The PDK used here is IHP SG13G2 with a modified .lib file: the timing, capacitance and power values were changed, while the .lef, .gds and wire RC files are unchanged. All results below are for the modified .lib, and differ from what the original PDK gives.

==> src/rtl/rr_priority_arbiter.sv <==
// Request arbiter with a registered grant and a valid/ready handshake.
// ROUND_ROBIN=1 rotates priority starting at the slot after the last winner.
// ROUND_ROBIN=0 always picks the highest-numbered active request.
// The grant is held stable until the consumer accepts it. On acceptance the
// block re-arbitrates in the same cycle, so grants issue back to back.
module rr_priority_arbiter #(
  parameter int OUTPUT_WIDTH = 3,
  parameter int INPUT_WIDTH  = 1 << OUTPUT_WIDTH,
  parameter int ROUND_ROBIN  = 1
) (
  input  logic                    CLK,
  input  logic                    RST,
  input  logic [INPUT_WIDTH-1:0]  input_data,
  input  logic                    output_ready,
  output logic                    output_valid,
  output logic [OUTPUT_WIDTH-1:0] output_data,
  output logic [INPUT_WIDTH-1:0]  output_onehot
);

  typedef enum logic {
    ST_IDLE  = 1'b0,
    ST_GRANT = 1'b1
  } state_t;

  localparam logic [OUTPUT_WIDTH-1:0] LAST_IDX = OUTPUT_WIDTH'(INPUT_WIDTH - 1);
  localparam logic [OUTPUT_WIDTH-1:0] IDX_ONE  = OUTPUT_WIDTH'(1);

  state_t                  r_state;
  logic [OUTPUT_WIDTH-1:0] r_ptr;
  logic                    r_valid;
  logic [OUTPUT_WIDTH-1:0] r_data;
  logic [INPUT_WIDTH-1:0]  r_onehot;

  logic                    w_any;
  logic                    w_upper_hit;
  logic [OUTPUT_WIDTH-1:0] w_upper_idx;
  logic [OUTPUT_WIDTH-1:0] w_lower_idx;
  logic [OUTPUT_WIDTH-1:0] w_high_idx;
  logic [OUTPUT_WIDTH-1:0] w_win_idx;
  logic [INPUT_WIDTH-1:0]  w_win_onehot;
  logic [OUTPUT_WIDTH-1:0] w_next_ptr;
  logic                    w_load;

  assign w_any = |input_data;

  // Scan the request vector for the three candidate winners.
  // Candidates: lowest index at or above ptr, lowest overall, and highest overall.
  always_comb begin
    w_upper_hit = 1'b0;
    w_upper_idx = '0;
    w_lower_idx = '0;
    w_high_idx  = '0;
    // A downward scan leaves the lowest matching index in the variable.
    for (int i = INPUT_WIDTH - 1; i >= 0; i--) begin
      if (input_data[i]) begin
        w_lower_idx = OUTPUT_WIDTH'(i);
        if (i >= int'(r_ptr)) begin
          w_upper_hit = 1'b1;
          w_upper_idx = OUTPUT_WIDTH'(i);
        end
      end
    end
    // An upward scan leaves the highest matching index in the variable.
    for (int i = 0; i < INPUT_WIDTH; i++) begin
      if (input_data[i]) begin
        w_high_idx = OUTPUT_WIDTH'(i);
      end
    end
  end

  // Choose the winner for the current mode, and build its one-hot code and the next pointer.
  always_comb begin
    if (ROUND_ROBIN != 0) begin
      // Use the first request at or above ptr; otherwise wrap to the lowest request.
      w_win_idx = w_upper_hit ? w_upper_idx : w_lower_idx;
    end else begin
      w_win_idx = w_high_idx;
    end
    w_win_onehot = '0;
    for (int i = 0; i < INPUT_WIDTH; i++) begin
      if (OUTPUT_WIDTH'(i) == w_win_idx) begin
        w_win_onehot[i] = 1'b1;
      end
    end
    // The pointer moves past the winner and wraps at the last real requester.
    // It does not wrap at the power of two.
    w_next_ptr = (w_win_idx == LAST_IDX) ? '0 : (w_win_idx + IDX_ONE);
  end

  // A new grant is loaded from IDLE, or when the consumer accepts the current grant.
  // Either way, at least one request must be present.
  assign w_load = w_any && ((r_state == ST_IDLE) || output_ready);

  // Grant state machine. Every output is registered here.
  always_ff @(posedge CLK) begin
    if (RST) begin
      r_state  <= ST_IDLE;
      r_valid  <= 1'b0;
      r_data   <= '0;
      r_onehot <= '0;
      r_ptr    <= '0;
    end else begin
      case (r_state)
        ST_IDLE: begin
          if (w_load) begin
            r_state  <= ST_GRANT;
            r_valid  <= 1'b1;
            r_data   <= w_win_idx;
            r_onehot <= w_win_onehot;
            r_ptr    <= w_next_ptr;
          end
        end
        ST_GRANT: begin
          if (output_ready) begin
            if (w_load) begin
              r_valid  <= 1'b1;
              r_data   <= w_win_idx;
              r_onehot <= w_win_onehot;
              r_ptr    <= w_next_ptr;
            end else begin
              // The grant was accepted and nobody is waiting, so drop to IDLE.
              // output_data keeps the last index.
              r_state  <= ST_IDLE;
              r_valid  <= 1'b0;
              r_onehot <= '0;
            end
          end
        end
        default: begin
          r_state  <= ST_IDLE;
          r_valid  <= 1'b0;
          r_onehot <= '0;
        end
      endcase
    end
  end

  assign output_valid  = r_valid;
  assign output_data   = r_data;
  assign output_onehot = r_onehot;

endmodule

==> config.mk <==
export PLATFORM = ihp-sg13g2
export DESIGN_NAME = rr_priority_arbiter
export DESIGN_NICKNAME = d
export VERILOG_FILES = /design/src/rtl/rr_priority_arbiter.sv
export SDC_FILE = /design/constraint.sdc
export NUM_CORES = 1
export LEC_CHECK = 0
export ABC_AREA = 1
export BUFFER_PORTS_ARGS = -buffer_cell sg13g2_buf_2
export CORE_MARGIN = 20
export CORE_UTILIZATION = 52
export CTS_BUF_LIST = sg13g2_buf_4 sg13g2_buf_8
export DETAILED_ROUTE_END_ITERATION = 6
export LIB_FILES = /design/modified/sg13g2_stdcell_typ_1p20V_25C.lib
export PLACE_DENSITY = 0.88
export REMOVE_ABC_BUFFERS = 1
export SYNTH_ARGS = -nofsm -noshare
export SYNTH_HDL_FRONTEND = slang
export SYNTH_SLANG_ARGS = --single-unit
==> constraint.sdc <==
create_clock -name CLK -period 1.2 [get_ports CLK]
set_clock_uncertainty 0.1 [all_clocks]
set_input_delay 0.06 -clock CLK [delete_from_list [all_inputs] [get_ports CLK]]
set_output_delay 0.06 -clock CLK [all_outputs]
set_load 0.01 [all_outputs]
==> ihp-sg13g2_excerpts/config.mk <==
# Excerpt of ihp-sg13g2/config.mk
# The design's config.mk overrides what is set with ?=.
export DONT_USE_CELLS += \
sg13g2_lgcp_1 \
sg13g2_sighold \
sg13g2_slgcp_1 \
sg13g2_dfrbp_2
export IO_PLACER_V ?= Metal2
export IO_PLACER_H ?= Metal3
export CORE_MARGIN ?= 17.5
export PLACE_DENSITY ?= 0.65
export MIN_ROUTING_LAYER    ?= Metal2
export MAX_ROUTING_LAYER    ?= Metal5
==> ihp-sg13g2_excerpts/tech.lef <==
# Excerpt of ihp-sg13g2/lef/sg13g2_tech.lef
LAYER Metal2
  TYPE ROUTING ;
  DIRECTION VERTICAL ;
  PITCH 0.48 ;
  WIDTH 0.20 ;
END Metal2
LAYER Metal3
  TYPE ROUTING ;
  DIRECTION HORIZONTAL ;
  PITCH 0.42 ;
  WIDTH 0.20 ;
END Metal3
LAYER Metal4
  TYPE ROUTING ;
  DIRECTION VERTICAL ;
  PITCH 0.48 ;
  WIDTH 0.20 ;
END Metal4
LAYER Metal5
  TYPE ROUTING ;
  DIRECTION HORIZONTAL ;
  PITCH 0.42 ;
  WIDTH 0.20 ;
END Metal5
# Excerpt of ihp-sg13g2/lef/sg13g2_stdcell.lef
SITE CoreSite
  CLASS CORE ;
  SIZE 0.48 BY 3.78 ;
END CoreSite
==> ihp-sg13g2_excerpts/setRC.tcl <==
# Excerpt of ihp-sg13g2/setRC.tcl
# Resistance in kohm and capacitance in pF, per um of wire. Final timing uses extracted values instead.
set_layer_rc -layer Metal2 -resistance 2.53519E-03 -capacitance 1.69121E-04
set_layer_rc -layer Metal3 -resistance 1.54329E-03 -capacitance 1.82832E-04
set_layer_rc -layer Metal4 -resistance 6.31424E-04 -capacitance 1.66454E-04
set_layer_rc -layer Metal5 -resistance 6.84051E-04 -capacitance 8.57431E-05
set_wire_rc -signal -resistance 2.07259E-03 -capacitance 1.73072E-04
set_wire_rc -clock -resistance 2.48603E-03 -capacitance 1.44812E-04
==> ihp-sg13g2_excerpts/modified/cells.lib <==
/* modified .lib (not the original values) */
/* Excerpt of the modified library that the flow read. It holds, for a selection of cell families,
   the type with the most instances after synthesis of the first run. It also covers part of the
   worst setup path after layout of the first run. Delay tables are given for some arcs of that
   path, cut to the rows and columns near its slews and loads. Further tables are examples, with
   their first few index points only. Other cells, attributes and tables are omitted. */
/* /design/modified/sg13g2_stdcell_typ_1p20V_25C.lib (modified) */
library (sg13g2_stdcell_typ_1p20V_25C) {
  delay_model : table_lookup;
  capacitive_load_unit (1,pf);
  leakage_power_unit : "1pW";
  time_unit : "1ns";
  voltage_unit : "1V";
  nom_voltage : 1.2;
  power_lut_template (POWER_7x7ds1) {
    variable_1 : input_transition_time;
    variable_2 : total_output_net_capacitance;
  }
  lu_table_template (TIMING_DELAY_7x7ds1) {
    variable_1 : input_net_transition;
    variable_2 : total_output_net_capacitance;
  }
  power_lut_template (passive_POWER_7x1ds1) {
    variable_1 : input_transition_time;
  }
  cell (sg13g2_a21o_1) {
    area : 12.7008;
    cell_leakage_power : 140.883;
    pin (X) {
      direction : "output";
      function : "((A1*A2)+B1)";
      max_capacitance : 0.3;
      timing () {
        related_pin : "A1";
        timing_sense : positive_unate;
        timing_type : combinational;
        cell_rise (TIMING_DELAY_7x7ds1) {
          index_1 ("0.0186, 0.0966");
          index_2 ("0.001, 0.0234");
          values ( \
            "0.0880379, 0.165091", \
            "0.127141, 0.20433" \
          );
        }
      }
    }
    pin (A1) {
      direction : "input";
      capacitance : 0.00250017;
    }
    pin (A2) {
      direction : "input";
      capacitance : 0.00258275;
    }
    pin (B1) {
      direction : "input";
      capacitance : 0.0024211;
    }
  }
  cell (sg13g2_buf_2) {
    area : 9.072;
    cell_leakage_power : 254.163;
    pin (X) {
      direction : "output";
      function : "A";
      max_capacitance : 0.6;
      timing () {
        related_pin : "A";
        timing_sense : positive_unate;
        timing_type : combinational;
        cell_rise (TIMING_DELAY_7x7ds1) {
          index_1 ("0.0186, 0.0966, 0.174");
          index_2 ("0.001, 0.0468");
          values ( \
            "0.0891486, 0.200661", \
            "0.148678, 0.26191", \
            "0.187195, 0.302782" \
          );
        }
      }
    }
    pin (A) {
      direction : "input";
      capacitance : 0.0028288;
    }
  }
  cell (sg13g2_dfrbpq_1) {
    area : 48.9888;
    cell_leakage_power : 597.304;
    pin (Q) {
      direction : "output";
      function : "IQ";
      max_capacitance : 0.3;
    }
    pin (CLK) {
      direction : "input";
      capacitance : 0.00207726;
      internal_power () {
        rise_power (passive_POWER_7x1ds1) {
          index_1 ("0.0186, 0.0966");
          values ( \
            "0.0117096, 0.0113001" \
          );
        }
      }
    }
    pin (D) {
      direction : "input";
      capacitance : 0.00106471;
    }
    pin (RESET_B) {
      direction : "input";
      capacitance : 0.00381499;
    }
    ff (IQ,IQN) {
      clear : "RESET_B'";
      clocked_on : "CLK";
      next_state : "D";
    }
  }
  cell (sg13g2_dfrbpq_2) {
    area : 50.8032;
    pin (Q) {
      direction : "output";
      function : "IQ";
      max_capacitance : 0.6;
      timing () {
        related_pin : "CLK";
        timing_sense : non_unate;
        timing_type : rising_edge;
        cell_rise (TIMING_DELAY_7x7ds1) {
          index_1 ("0.0186, 0.0966, 0.174");
          index_2 ("0.001, 0.0468");
          values ( \
            "0.229446, 0.327766", \
            "0.280888, 0.379195", \
            "0.31608, 0.414365" \
          );
        }
      }
    }
    pin (CLK) {
      direction : "input";
      capacitance : 0.00208429;
    }
    pin (D) {
      direction : "input";
      capacitance : 0.00106746;
    }
    pin (RESET_B) {
      direction : "input";
      capacitance : 0.00384804;
    }
    ff (IQ,IQN) {
      clear : "RESET_B'";
      clocked_on : "CLK";
      next_state : "D";
    }
  }
  cell (sg13g2_inv_1) {
    area : 5.4432;
    cell_leakage_power : 48.5125;
    pin (Y) {
      direction : "output";
      function : "!(A)";
      max_capacitance : 0.3;
      internal_power () {
        related_pin : "A";
        rise_power (POWER_7x7ds1) {
          index_1 ("0.0186, 0.0966, 0.174");
          index_2 ("0.001, 0.0234");
          values ( \
            "0.00116914, 0.00150345", \
            "0.0011688, 0.00131735", \
            "0.00131008, 0.00127447" \
          );
        }
      }
    }
    pin (A) {
      direction : "input";
      capacitance : 0.00301082;
    }
  }
  cell (sg13g2_inv_2) {
    area : 7.2576;
    pin (Y) {
      direction : "output";
      function : "!(A)";
      max_capacitance : 0.6;
      timing () {
        related_pin : "A";
        timing_sense : negative_unate;
        timing_type : combinational;
        cell_fall (TIMING_DELAY_7x7ds1) {
          index_1 ("0.0186, 0.0966");
          index_2 ("0.001, 0.0468");
          values ( \
            "0.0174758, 0.0723836", \
            "0.0345603, 0.118421" \
          );
        }
      }
    }
    pin (A) {
      direction : "input";
      capacitance : 0.00595862;
    }
  }
  cell (sg13g2_nand2_1) {
    area : 7.2576;
    cell_leakage_power : 113.744;
    pin (Y) {
      direction : "output";
      function : "!(A*B)";
      max_capacitance : 0.3;
      internal_power () {
        related_pin : "B";
        rise_power (POWER_7x7ds1) {
          index_1 ("0.0186, 0.0966");
          index_2 ("0.001, 0.0234");
          values ( \
            "0.00163043, 0.00175375", \
            "0.00150292, 0.00163996" \
          );
        }
      }
    }
    pin (A) {
      direction : "input";
      capacitance : 0.00222217;
    }
    pin (B) {
      direction : "input";
      capacitance : 0.00229315;
    }
  }
  cell (sg13g2_nand2_2) {
    area : 10.8864;
    pin (Y) {
      direction : "output";
      function : "!(A*B)";
      max_capacitance : 0.6;
      timing () {
        related_pin : "B";
        timing_sense : negative_unate;
        timing_type : combinational;
        cell_rise (TIMING_DELAY_7x7ds1) {
          index_1 ("0.0186, 0.0966");
          index_2 ("0.001, 0.0468, 0.078");
          values ( \
            "0.0219053, 0.080389, 0.119068", \
            "0.0434077, 0.118819, 0.158678" \
          );
        }
      }
    }
    pin (A) {
      direction : "input";
      capacitance : 0.00430555;
    }
    pin (B) {
      direction : "input";
      capacitance : 0.00439911;
    }
  }
  cell (sg13g2_nor2_2) {
    area : 10.8864;
    cell_leakage_power : 228.888;
    pin (Y) {
      direction : "output";
      function : "!(A+B)";
      max_capacitance : 0.3;
      timing () {
        related_pin : "A";
        timing_sense : negative_unate;
        timing_type : combinational;
        cell_rise (TIMING_DELAY_7x7ds1) {
          index_1 ("0.0186, 0.0966");
          index_2 ("0.001, 0.0234, 0.039");
          values ( \
            "0.0630314, 0.169925, 0.242496", \
            "0.100365, 0.219037, 0.292882" \
          );
        }
      }
    }
    pin (A) {
      direction : "input";
      capacitance : 0.00475872;
    }
    pin (B) {
      direction : "input";
      capacitance : 0.00459554;
    }
  }
  cell (sg13g2_o21ai_1) {
    area : 9.072;
    cell_leakage_power : 117.775;
    pin (Y) {
      direction : "output";
      function : "!((A1+A2)*B1)";
      max_capacitance : 0.3;
      timing () {
        related_pin : "A1";
        timing_sense : negative_unate;
        timing_type : combinational;
        cell_rise (TIMING_DELAY_7x7ds1) {
          index_1 ("0.0186, 0.0966, 0.174");
          index_2 ("0.001, 0.0234, 0.039");
          values ( \
            "0.0808782, 0.270589, 0.400491", \
            "0.115371, 0.309799, 0.440043", \
            "0.1378, 0.343356, 0.474077" \
          );
        }
      }
    }
    pin (A1) {
      direction : "input";
      capacitance : 0.00269724;
    }
    pin (A2) {
      direction : "input";
      capacitance : 0.00267248;
    }
    pin (B1) {
      direction : "input";
      capacitance : 0.0025677;
    }
  }
  cell (sg13g2_tiehi) {
    area : 7.2576;
    cell_leakage_power : 73.7439;
    pin (L_HI) {
      direction : "output";
      function : "1";
    }
  }
}
Results with the modified .lib:
# After elaboration in Yosys (flattened, before gate mapping)
# Cells that the tools add are included.
[classes] add_sub_neg=1 n_lt_le_gt_ge=7 eq_ne=10 mux=63 n_bitwise=1 reduce_logical=5
[op_table] operator="2-to-1 mux 3 bit" n=28
[op_table] operator="2-to-1 mux 1 bit" n=27
[op_table] operator="2-to-1 mux 8 bit" n=3
[op_table] operator="case mux 8 bit (2 select lines)" n=1
[op_table] operator="equality test 3 bit (first input constant)" n=4
[op_table] operator="case mux 3 bit (2 select lines)" n=2
[op_table] operator="greater-or-equal comparator 3 bit (first input constant)" n=3
[op_table] operator="OR reduction 8 bit" n=1
[op_table] operator="equality test 2 x 3 -> 1 bit (first input constant)" n=2
[op_table] operator="greater-or-equal comparator 1 x 3 -> 1 bit (first input constant)" n=2
[op_table] operator="greater-or-equal comparator 2 x 3 -> 1 bit (first input constant)" n=2
[op_table] operator="!= test 2 bit (second input constant)" n=2
[op_table] operator="case mux 1 bit (2 select lines)" n=2
[op_table] operator="adder 3 x 1 -> 3 bit (second input constant)" n=1
[op_table] operator="equality test 1 x 3 -> 1 bit (first input constant)" n=1
[op_table] operator="equality test 3 bit (second input constant)" n=1
[op_table] operator="zero test 3 bit" n=1
[op_table] operator="AND reduction 2 bit" n=1
[op_table] operator="logical AND 1 bit" n=1
[op_table] operator="logical OR 1 bit" n=1
[op_table] operator="inverter 1 bit" n=1
[totals] ff_bits=16 input_bits=11

# Logic depth before layout (Yosys ltp)
# Gate-level depths: netlist of the first run.
[depth] ltp_word=21 mapped_depth=17 depth_no_buf=17

# Worst setup path before layout of the first run
# Ideal clock, no wire load.
[synth_path] path_kind="flip-flop to flip-flop" startpoint="register r_ptr[2]" endpoint="register r_onehot[5], in the netlist output_onehot[5]" setup_ps=158 t_arrival_ps=903 path_slack_ps=39 path_stages_with_launch=17 path_buffers=0 synth_period_minus_slack_ps=1161 path_cell_list="dfrbpq_1 inv_2 nand2_1 nand2b_1 nand2_2 inv_2 nand2_2 inv_2 nand4_1 nand2_2 inv_2 nand2_2 inv_2 nand2_1 nand2_1 nand2_1 inv_1"
[synth_via] elab_chain_len=21 elab_cells_between_ends=42
[synth_lines] element="start, declared" line="29" text="logic [OUTPUT_WIDTH-1:0] r_ptr;"
[synth_lines] element="start signal, assigned" line="110" text="r_ptr <= w_next_ptr;"
[synth_lines] element="start signal, assigned" line="119" text="r_ptr <= w_next_ptr;"
[synth_lines] element="greater-or-equal comparator 3 bit" line="57" text="if (i >= int'(r_ptr)) begin"
[synth_lines] element="2-to-1 mux 3 bit / 2-to-1 mux 1 bit (equally long branches)" line="57"
[synth_lines] element="2-to-1 mux 3 bit / 2-to-1 mux 1 bit (equally long branches)" line="55" text="if (input_data[i]) begin"
[synth_lines] element="2-to-1 mux 3 bit / 2-to-1 mux 1 bit (equally long branches)" line="57"
[synth_lines] element="2-to-1 mux 3 bit / 2-to-1 mux 1 bit (equally long branches)" line="55"
[synth_lines] element="2-to-1 mux 3 bit / 2-to-1 mux 1 bit (equally long branches)" line="57"
[synth_lines] element="2-to-1 mux 3 bit / 2-to-1 mux 1 bit (equally long branches)" line="55"
[synth_lines] element="2-to-1 mux 3 bit / 2-to-1 mux 1 bit (equally long branches)" line="57"
[synth_lines] element="[... 5 more ...]"
[synth_lines] element="2-to-1 mux 3 bit / 2-to-1 mux 1 bit (equally long branches)" line="57"
[synth_lines] element="2-to-1 mux 3 bit / 2-to-1 mux 1 bit (equally long branches)" line="55"
[synth_lines] element="2-to-1 mux 3 bit (*)" line="75" text="w_win_idx = w_upper_hit ? w_upper_idx : w_lower_idx;"
[synth_lines] element="equality test 3 bit (*)" line="81" text="if (OUTPUT_WIDTH'(i) == w_win_idx) begin"
[synth_lines] element="2-to-1 mux 1 bit (*)" line="81"
[synth_lines] element="2-to-1 mux 8 bit" line="115" text="if (w_load) begin"
[synth_lines] element="2-to-1 mux 8 bit" line="114" text="if (output_ready) begin"
[synth_lines] element="case mux 8 bit (2 select lines) (*)" line="103" text="case (r_state)"
[synth_lines] element="end signal, assigned" line="109" text="r_onehot <= w_win_onehot;"
[synth_lines] element="end signal, assigned" line="118" text="r_onehot <= w_win_onehot;"
[synth_lines] element="end, declared" line="32" text="logic [INPUT_WIDTH-1:0] r_onehot;"
# Mark *: on every way between the ends. The rest lies on a longest branch, timed or not. The select of a mux whose other input is x is not followed.
# A chain may end at the register's enable or synchronous reset.

# Final worst setup path of the first run
[layout_path] startpoint="register r_ptr[2]" endpoint="register r_onehot[1], in the netlist output_onehot[1]"
[layout_via] elab_chain_len=21 elab_cells_between_ends=42
[layout_lines] element="greater-or-equal comparator 3 bit" line="57"
[layout_lines] element="2-to-1 mux 3 bit / 2-to-1 mux 1 bit (equally long branches)" line="57"
[layout_lines] element="2-to-1 mux 3 bit / 2-to-1 mux 1 bit (equally long branches)" line="55"
[layout_lines] element="2-to-1 mux 3 bit / 2-to-1 mux 1 bit (equally long branches)" line="57"
[layout_lines] element="2-to-1 mux 3 bit / 2-to-1 mux 1 bit (equally long branches)" line="55"
[layout_lines] element="2-to-1 mux 3 bit / 2-to-1 mux 1 bit (equally long branches)" line="57"
[layout_lines] element="2-to-1 mux 3 bit / 2-to-1 mux 1 bit (equally long branches)" line="55"
[layout_lines] element="2-to-1 mux 3 bit / 2-to-1 mux 1 bit (equally long branches)" line="57"
[layout_lines] element="[... 5 more ...]"
[layout_lines] element="2-to-1 mux 3 bit / 2-to-1 mux 1 bit (equally long branches)" line="57"
[layout_lines] element="2-to-1 mux 3 bit / 2-to-1 mux 1 bit (equally long branches)" line="55"
[layout_lines] element="2-to-1 mux 3 bit (*)" line="75"
[layout_lines] element="equality test 1 x 3 -> 1 bit (*)" line="81"
[layout_lines] element="2-to-1 mux 1 bit (*)" line="81"
[layout_lines] element="2-to-1 mux 8 bit" line="115"
[layout_lines] element="2-to-1 mux 8 bit" line="114"
[layout_lines] element="case mux 8 bit (2 select lines) (*)" line="103"
# Marks and branches as above.

# Use of the excerpt's cells after synthesis of the first run
[synth_cell_usage] cell_type="nand2_1" n=62 area_um2=450.0
[synth_cell_usage] cell_type="inv_1" n=29 area_um2=157.9
[synth_cell_usage] cell_type="dfrbpq_1" n=16 area_um2=783.8
[synth_cell_usage] cell_type="inv_2" n=15 area_um2=108.9
[synth_cell_usage] cell_type="nand2_2" n=14 area_um2=152.4
[synth_cell_usage] cell_type="o21ai_1" n=6 area_um2=54.4
[synth_cell_usage] cell_type="a21o_1" n=3 area_um2=38.1
[synth_cell_usage] cell_type="nor2_2" n=1 area_um2=10.9
[synth_cell_usage] cell_type="buf_2" n=1 area_um2=9.1
[synth_cell_usage] cell_type="tiehi" n=1 area_um2=7.3
[synth_cell_usage] cell_type="other types (5)" n=24 area_um2=235.9
[synth_cell_usage] cell_type="total" n=172 area_um2=2008.5

# Cell delays on the worst setup path of the routed design of the first run
# With extracted wires. A load is pins plus wire; the timer also models wire resistance, so a delay can differ from the table's value at that load.
[layout_launch] path_kind="flip-flop to flip-flop" launch_clock_arrival_ns=0.3080
[layout_path_arcs] cell_type="dfrbpq_2" arc="CLK -> Q" edge_in_out="rise -> rise" input_wire_delay_ns=0.0000 input_transition_ns=0.0504 load_pF=0.0224 cell_delay_ns=0.2963
[layout_path_arcs] cell_type="nand3_1" arc="C -> Y" edge_in_out="rise -> fall" input_wire_delay_ns=0.0001 input_transition_ns=0.0786 load_pF=0.0054 cell_delay_ns=0.0926
[layout_path_arcs] cell_type="nand2_2" arc="A -> Y" edge_in_out="fall -> rise" input_wire_delay_ns=0.0000 input_transition_ns=0.0662 load_pF=0.0081 cell_delay_ns=0.0395
[layout_path_arcs] cell_type="nand2_2" arc="A -> Y" edge_in_out="rise -> fall" input_wire_delay_ns=0.0000 input_transition_ns=0.0310 load_pF=0.0119 cell_delay_ns=0.0496
[layout_path_arcs] cell_type="nor2_2" arc="A -> Y" edge_in_out="fall -> rise" input_wire_delay_ns=0.0001 input_transition_ns=0.0423 load_pF=0.0147 cell_delay_ns=0.1420
[layout_path_arcs] cell_type="nand4_1" arc="A -> Y" edge_in_out="rise -> fall" input_wire_delay_ns=0.0003 input_transition_ns=0.1249 load_pF=0.0062 cell_delay_ns=0.1193
[layout_path_arcs] cell_type="nand2_2" arc="A -> Y" edge_in_out="fall -> rise" input_wire_delay_ns=0.0001 input_transition_ns=0.1018 load_pF=0.0326 cell_delay_ns=0.0914
[layout_path_arcs] cell_type="inv_4" arc="A -> Y" edge_in_out="rise -> fall" input_wire_delay_ns=0.0006 input_transition_ns=0.0791 load_pF=0.0164 cell_delay_ns=0.0420
[layout_path_arcs] cell_type="nand2_2" arc="B -> Y" edge_in_out="fall -> rise" input_wire_delay_ns=0.0001 input_transition_ns=0.0281 load_pF=0.0165 cell_delay_ns=0.0449
[layout_path_arcs] cell_type="inv_4" arc="A -> Y" edge_in_out="rise -> fall" input_wire_delay_ns=0.0002 input_transition_ns=0.0452 load_pF=0.0152 cell_delay_ns=0.0320
[layout_path_arcs] cell_type="nand2_2" arc="A -> Y" edge_in_out="fall -> rise" input_wire_delay_ns=0.0002 input_transition_ns=0.0217 load_pF=0.0105 cell_delay_ns=0.0312
[layout_path_arcs] cell_type="nand2_2" arc="A -> Y" edge_in_out="rise -> fall" input_wire_delay_ns=0.0002 input_transition_ns=0.0322 load_pF=0.0072 cell_delay_ns=0.0404
[layout_path_arcs] cell_type="nand2_2" arc="A -> Y" edge_in_out="fall -> rise" input_wire_delay_ns=0.0001 input_transition_ns=0.0312 load_pF=0.0071 cell_delay_ns=0.0292
[layout_path_arcs] cell_type="inv_2" arc="A -> Y" edge_in_out="rise -> fall" input_wire_delay_ns=0.0001 input_transition_ns=0.0422 load_pF=0.0078 cell_delay_ns=0.0321
[layout_path_end] t_arrival_ns=1.3925 required_ns=1.2637 path_slack_ns=-0.1288

Results with the modified .lib:
==> results of run 1 <==
-- routing by layer --
layer   global-route usage [%]  vias up  share of wire, %
Metal5                       0        -                 0
Metal4                   0.276        0               6.1
Metal3                    7.18       46                36
Metal2                    17.0      485                58
Metal1                       -      622                 -
-- repair_timing --
item                                    in CTS  in global routing
pin swaps                                    7                  9
endpoints found under the setup margin      14                 14
endpoints found under the hold margin        4                  0
setup buffers                                1                  0
hold buffers                                 3                  0
resized for setup                           11                  9
-- final cells by class --
type	instances	area [sq um]	area share, %
sequential	16	789	30.3
timing repair buffer	41	365	14.0
multi-input combinational	108	960	36.8
tie	16	116	4.46
clock buffer	5	72.6	2.79
inverter	46	303	11.6
-- worst paths after layout --
kind	start	to	cells past startpoint
hold / removal	output_ready	r_state	6
hold reg to reg	output_onehot[4]	output_onehot[4]	4
setup / recovery	r_ptr[2]	output_onehot[1]	13
setup reg to reg	r_ptr[2]	output_onehot[1]	13
-- per-stage QoR --
stage | setup TNS [ps] | hold slack, ps | utilization [%] | std cells
CTS | -1220 | 17.4 | 73.4 | 232
floorplan | 0 | 176 | - | 186
detailed placement | -1200 | 288 | 68.8 | 223
global placement | -208 | 268 | 68.8 | 223
global route | -2690 | 26.8 | 74.2 | 232
finish | -1120 | 19.4 | 74.2 | 232
-- power by group through the flow --
stage	Combinational, mW	Sequential, mW	Clock (mW)
final	0.303	0.856	0.236
after global routing	0.347	0.860	0.265
after CTS	0.286	0.856	0.245
after detailed placement	0.268	0.864	0
after global placement	0.256	0.860	0
after floorplan	0.166	0.866	0
-- registers in the layout, summed over array words and instances (netlist names) --
register       flops
output_onehot      8
r_state            1
output_data        3
r_ptr              3
output_valid       1
-- cells in the mapped netlist --
library cell	count	share of area (%)
dfrbpq_1	16	39
nand4_1	2	1.1
a21o_1	3	1.9
inv_4	2	1.1
inv_2	15	5.4
nand3_1	14	6.3
buf_2	1	0.45
nand2b_1	4	1.8
nand2_2	14	7.6
tiehi	1	0.36
nor2_2	1	0.54
inv_1	29	7.9
nand2_1	62	22
nand2b_2	2	1.4
o21ai_1	6	2.7
-- worst min-delay path: stages --
cell and delay [ps]:
buf_2 80, inv_1 30, nand2_1 50, inv_1 40, o21ai_1 100, inv_1 30
-- logic make-up after synthesis --
kind of cell / Yosys count / synth area share (%)
AND/OR/NAND/NOR: 99 / 41.2
AO/OA/AOI/OAI: 9 / 4.61
buffers and inverters: 47 / 14.8
other: 1 / 0.361
flip-flops: 16 / 39.0
==> impl_metrics.csv, run 1 <==
group,metric,value,unit
status,status,"complete, but fails checks",
status,failed_checks,"setup timing",
sta,setup_viol,14,
finish,fill_cells,163,
worst_setup_path,start_kind,"flip-flop",
floorplan,fp.dieW,102,um
clock_tree,h-tree-depth,2,
power_and_ir_drop,p_total,1.40,mW
global_route,grt.total_usage,5.77,%
power_and_ir_drop,power.switching,0.316,mW
global_route,antenna_found_initial,0,
sta,period_needed,1330,ps
sta,drv_fanout,0,
placement,io_buffers,22,
synthesis,ys_ff_latch,16,
worst_setup_path,critPathCaptureType,"flip-flop",
power_and_ir_drop,power_per_cell_area,535,mW/mm^2
power_and_ir_drop,ir_worst_vdd,17.0,mV
sta,period_share,111,%
power_and_ir_drop,swShare,22.6,%
finish,mostFrequentLayoutCell,"nand2_1",
floorplan,num_tap_cells,0,
synthesis,synth_cell_types,15,
route,wl_metal3,1.44,mm
clock_tree,root_buffer,"buf_4",
placement,place_area,0.00242,sq mm
worst_setup_path,crit_top_cell,"nand2_2",
route,drt_iter0_markers,87,
sta,fin_ws,-129,ps
worst_setup_path,cp.arrival,1390,ps
route,ant_nets,0,
floorplan,top_level_ports,23,
hold_path,hp-class,"input pin to flip-flop",
worst_setup_path,crit_path_top_delay_cell,"dfrbpq_2",
finish,mostFrequentLayoutCells,"51 x nand2_1, 25 x nand2_2, 25 x inv_1",
finish,finalInstanceArea,0.00261,sq mm
route,wl_metal2,2.34,mm
worst_setup_path,crit_chain,"nand3_1, nand2_2, nand2_2, nor2_2, nand4_1, nand2_2, inv_4, nand2_2, inv_4, nand2_2, nand2_2, nand2_2, inv_2",
finish,drive_above_1_share,34.1,%
synthesis,syn_inst,172,
worst_setup_path,critPathKind,"flip-flop to flip-flop",
clock_tree,clockBufferDepth,2,
floorplan,num_rows,15,
sta,maxSlewViolCount,0,
clock_tree,insertion_delay,320,ps
clock_tree,cts_buffers,5,
route,drc,0,
route,metal4_length,246,um
worst_setup_path,crit_path_max_fanout,7,
clock_tree,clk_pin_slew,60,ps
power_and_ir_drop,seq_power_share,61.4,%
floorplan,initial_core_util,57.2,%
sta,maxSlewHeadroom,93.0,%
power_and_ir_drop,leakagePower,93.0,nW
placement,dp_slack,-141,ps
route,wire_per_inst,17.3,um
route,via_count,1153,
power_and_ir_drop,p_int,1.08,mW
floorplan,die_h,102,um
global_route,grt_pass1_wl,6.65,mm
route,drt-total-wl,4.02,mm
clock_tree,cts_tree,"done",
floorplan,die_area,0.0104,sq mm
global_route,grt_max_degree,9,
run,drv_cap,0,
global_route,gr-total-overflow,0,
worst_setup_path,path_delay_family,"simple AND/OR/NAND/NOR gates",
sta,grt_setup_unrepaired,"true",
sta,worstMarginPinSlew,176,ps
floorplan,coreArea,0.00351,sq mm
route,vias_per_cell,4.97,
worst_setup_path,reg2reg_slack,-130,ps
power_and_ir_drop,clkPwrFrac,16.9,%
synthesis,netlist_area,0.00201,sq mm
worst_setup_path,crit_buf_inv,3,
worst_setup_path,max_stage_delay,300,ps
placement,dp_hpwl,3.25,mm
global_route,grt_pass1_vias,1150,
route,dr.pass1.iters,4,
finish,num-nets-final,245,
worst_setup_path,crit_required,1260,ps
finish,areaGrowthSynthToFinish,29.7,%
power_and_ir_drop,p_comb_share,21.7,%
synthesis,yosys_warnings,1,
sta,hold_viol,0,
synthesis,avgSynthCellArea,11.7,sq um
sta,fmax,0.753,GHz
synthesis,ys_seq_area_share,39.0,%
clock_tree,cts_sinks,16,
finish,num_antenna_cells,0,
placement,gp_congestion,0.491,
Note: power is estimated with default switching activity, not from simulation.
==> run 2: changes to the inputs <==
Settings changed: REMOVE_ABC_BUFFERS 1 to not set.
Results with the modified .lib:
==> impl_metrics.csv, run 2 (synthesis results as in run 1) <==
group,metric,value,unit
status,status,"complete, but fails checks",
status,failed_checks,"setup timing",
worst_setup_path,reg2reg_slack,-160,ps
power_and_ir_drop,ir_worst_vdd,6.17,mV
sta,grt_setup_unrepaired,"true",
clock_tree,h-tree-depth,2,
clock_tree,cts_buffers,5,
run,drv_cap,0,
clock_tree,cts_sinks,16,
worst_setup_path,crit_required,1260,ps
power_and_ir_drop,p_int,1.08,mW
clock_tree,root_buffer,"buf_4",
power_and_ir_drop,power_per_cell_area,546,mW/mm^2
finish,mostFrequentLayoutCell,"nand2_1",
worst_setup_path,crit_path_max_fanout,5,
sta,fin_ws,-161,ps
power_and_ir_drop,seq_power_share,61.0,%
worst_setup_path,crit_top_cell,"nand2_2",
clock_tree,insertion_delay,320,ps
route,dr.pass1.iters,4,
finish,fill_cells,178,
sta,period_needed,1360,ps
worst_setup_path,cp.depth,14,
clock_tree,clk_pin_slew,60,ps
finish,regArea,789,sq um
route,wire_per_inst,17.9,um
sta,maxSlewHeadroom,89.9,%
worst_setup_path,crit_chain,"inv_2, nand2_2, nand2_2, nand2_2, nand2_2, nor2_2, nand4_1, nand2_2, nand2_2, inv_4, nand2_2, nand2_2, nand2_2, inv_2",
placement,gp_congestion,0.495,
worst_setup_path,reg2reg_from,"r_ptr[1]",
global_route,gr-total-overflow,0,
floorplan,coreArea,0.00351,sq mm
finish,mostFrequentLayoutCells,"52 x nand2_1, 24 x inv_1, 24 x nand2_2",
global_route,grt_pass1_wl,6.74,mm
global_route,grt.total_usage,5.79,%
worst_setup_path,critPathKind,"flip-flop to flip-flop",
clock_tree,cts_tree,"done",
worst_setup_path,crit_path_top_delay_cell,"dfrbpq_2",
placement,io_buffers,22,
route,vias_per_cell,4.93,
floorplan,num_rows,15,
placement,dp_hpwl,3.18,mm
power_and_ir_drop,p_comb_share,21.6,%
worst_setup_path,cp-startpoint,"r_ptr[1]",
global_route,grt_pass1_vias,1151,
floorplan,num_tap_cells,0,
finish,num_antenna_cells,0,
finish,num-nets-final,240,
worst_setup_path,critPathCaptureType,"flip-flop",
finish,areaGrowthSynthToFinish,28.4,%
worst_setup_path,path_delay_family,"simple AND/OR/NAND/NOR gates",
power_and_ir_drop,leakagePower,91.8,nW
route,via_count,1119,
worst_setup_path,reg2reg_depth,14,
finish,drive_above_1_share,35.2,%
worst_setup_path,crit_buf_inv,3,
floorplan,initial_core_util,57.2,%
worst_setup_path,cp.arrival,1420,ps
floorplan,die_area,0.0104,sq mm
global_route,grt_max_degree,9,
sta,worstMarginPinSlew,253,ps
worst_setup_path,worstReg2RegEnd,"output_onehot[5]",
sta,period_share,113,%
floorplan,top_level_ports,23,
finish,multiInputGateArea,956,sq um
finish,largest_register_ffs,8,
sta,maxSlewViolCount,0,
floorplan,die_h,102,um
route,drt-total-wl,4.06,mm
sta,finalSetupTns,-1830,ps
route,ant_nets,0,
floorplan,fp.dieW,102,um
clock_tree,clockBufferDepth,2,
power_and_ir_drop,power.switching,0.328,mW
worst_setup_path,start_kind,"flip-flop",
sta,hold_viol,0,
placement,dp_slack,-144,ps
worst_setup_path,max_stage_delay,310,ps
global_route,antenna_found_initial,0,
hold_path,hp-class,"input pin to flip-flop",
sta,fmax,0.735,GHz
route,drt_iter0_markers,83,
power_and_ir_drop,swShare,23.3,%
route,drc,0,
sta,setup_viol,14,
worst_setup_path,crit_end,"output_onehot[5]",
sta,drv_fanout,0,
power_and_ir_drop,clkPwrFrac,17.4,%
## run 2: cell count changes in the layout (fill, tap and decap cells not counted), sizes merged
cell / delta
buf: -4
dlygate4sd3: -1
## run 2: worst min-delay path by stage
stage	from	end	slack, ps	cells past startpoint
2_1_floorplan	RST	output_onehot[3]	120	3
3_3_place_gp	RST	output_onehot[7]	260	4
4_1_cts	output_ready	r_state	30	6
5_1_grt	output_ready	r_state	60	6
3_5_place_dp	RST	output_onehot[7]	260	4
6_report	output_ready	r_state	50	6
## run 2: layer usage
| metal | GRT usage, % | vias up | wire length [um] |
|---|---|---|---|
| Metal5 | 0 | - | 0 |
| Metal3 | 8.14 | 44 | 1580 |
| Metal4 | 0.414 | 0 | 242 |
| Metal2 | 15.7 | 469 | 2240 |
| Metal1 | - | 606 | - |
## run 2: layout make-up
class | count | share of cell area (%)
tie cells | 16 | 4.50
repair buffers | 36 | 13.0
multi-input cells | 108 | 37.1
inverters | 46 | 12.0
clock buffers | 5 | 2.81
flip-flops and latches | 16 | 30.6
## run 2: power groups by stage
stage	sequential, mW	combinational (mW)	clock [mW]
after floorplan	0.866	0.167	0
after global placement	0.861	0.258	0
after detailed placement	0.866	0.271	0
after CTS	0.856	0.294	0.254
after global routing	0.860	0.344	0.277
final	0.858	0.304	0.245
## run 2: repair_timing
item | CTS | global route
hold endpoints to repair | 3 | 0
hold buffers | 2 | 0
setup buffers | 1 | 0
setup endpoints to repair | 14 | 14
resized for setup | 17 | 4
pin swaps | 9 | 3
## run 2: stage by stage
| stage | utilization [%] | power (mW) | std cells | hold slack [ps] | instance area (sq um) |
|---|---|---|---|---|---|
| finish | 73.4 | 1.41 | 227 | 50.8 | 2580 |
| global route | 73.4 | 1.48 | 227 | 56.5 | 2580 |
| CTS | 73.1 | 1.40 | 227 | 32.3 | 2570 |
| detailed placement | 68.5 | 1.14 | 219 | 258 | 2400 |
| global placement | 68.5 | 1.12 | 219 | 257 | 2400 |
| floorplan | - | 1.03 | 187 | 118 | 2120 |
## run 2: tightest hold or removal path: stages
cell     delay [ps]
buf_2            80
inv_1            30
nand2_1          50
inv_1            30
o21ai_1         120
inv_1            40
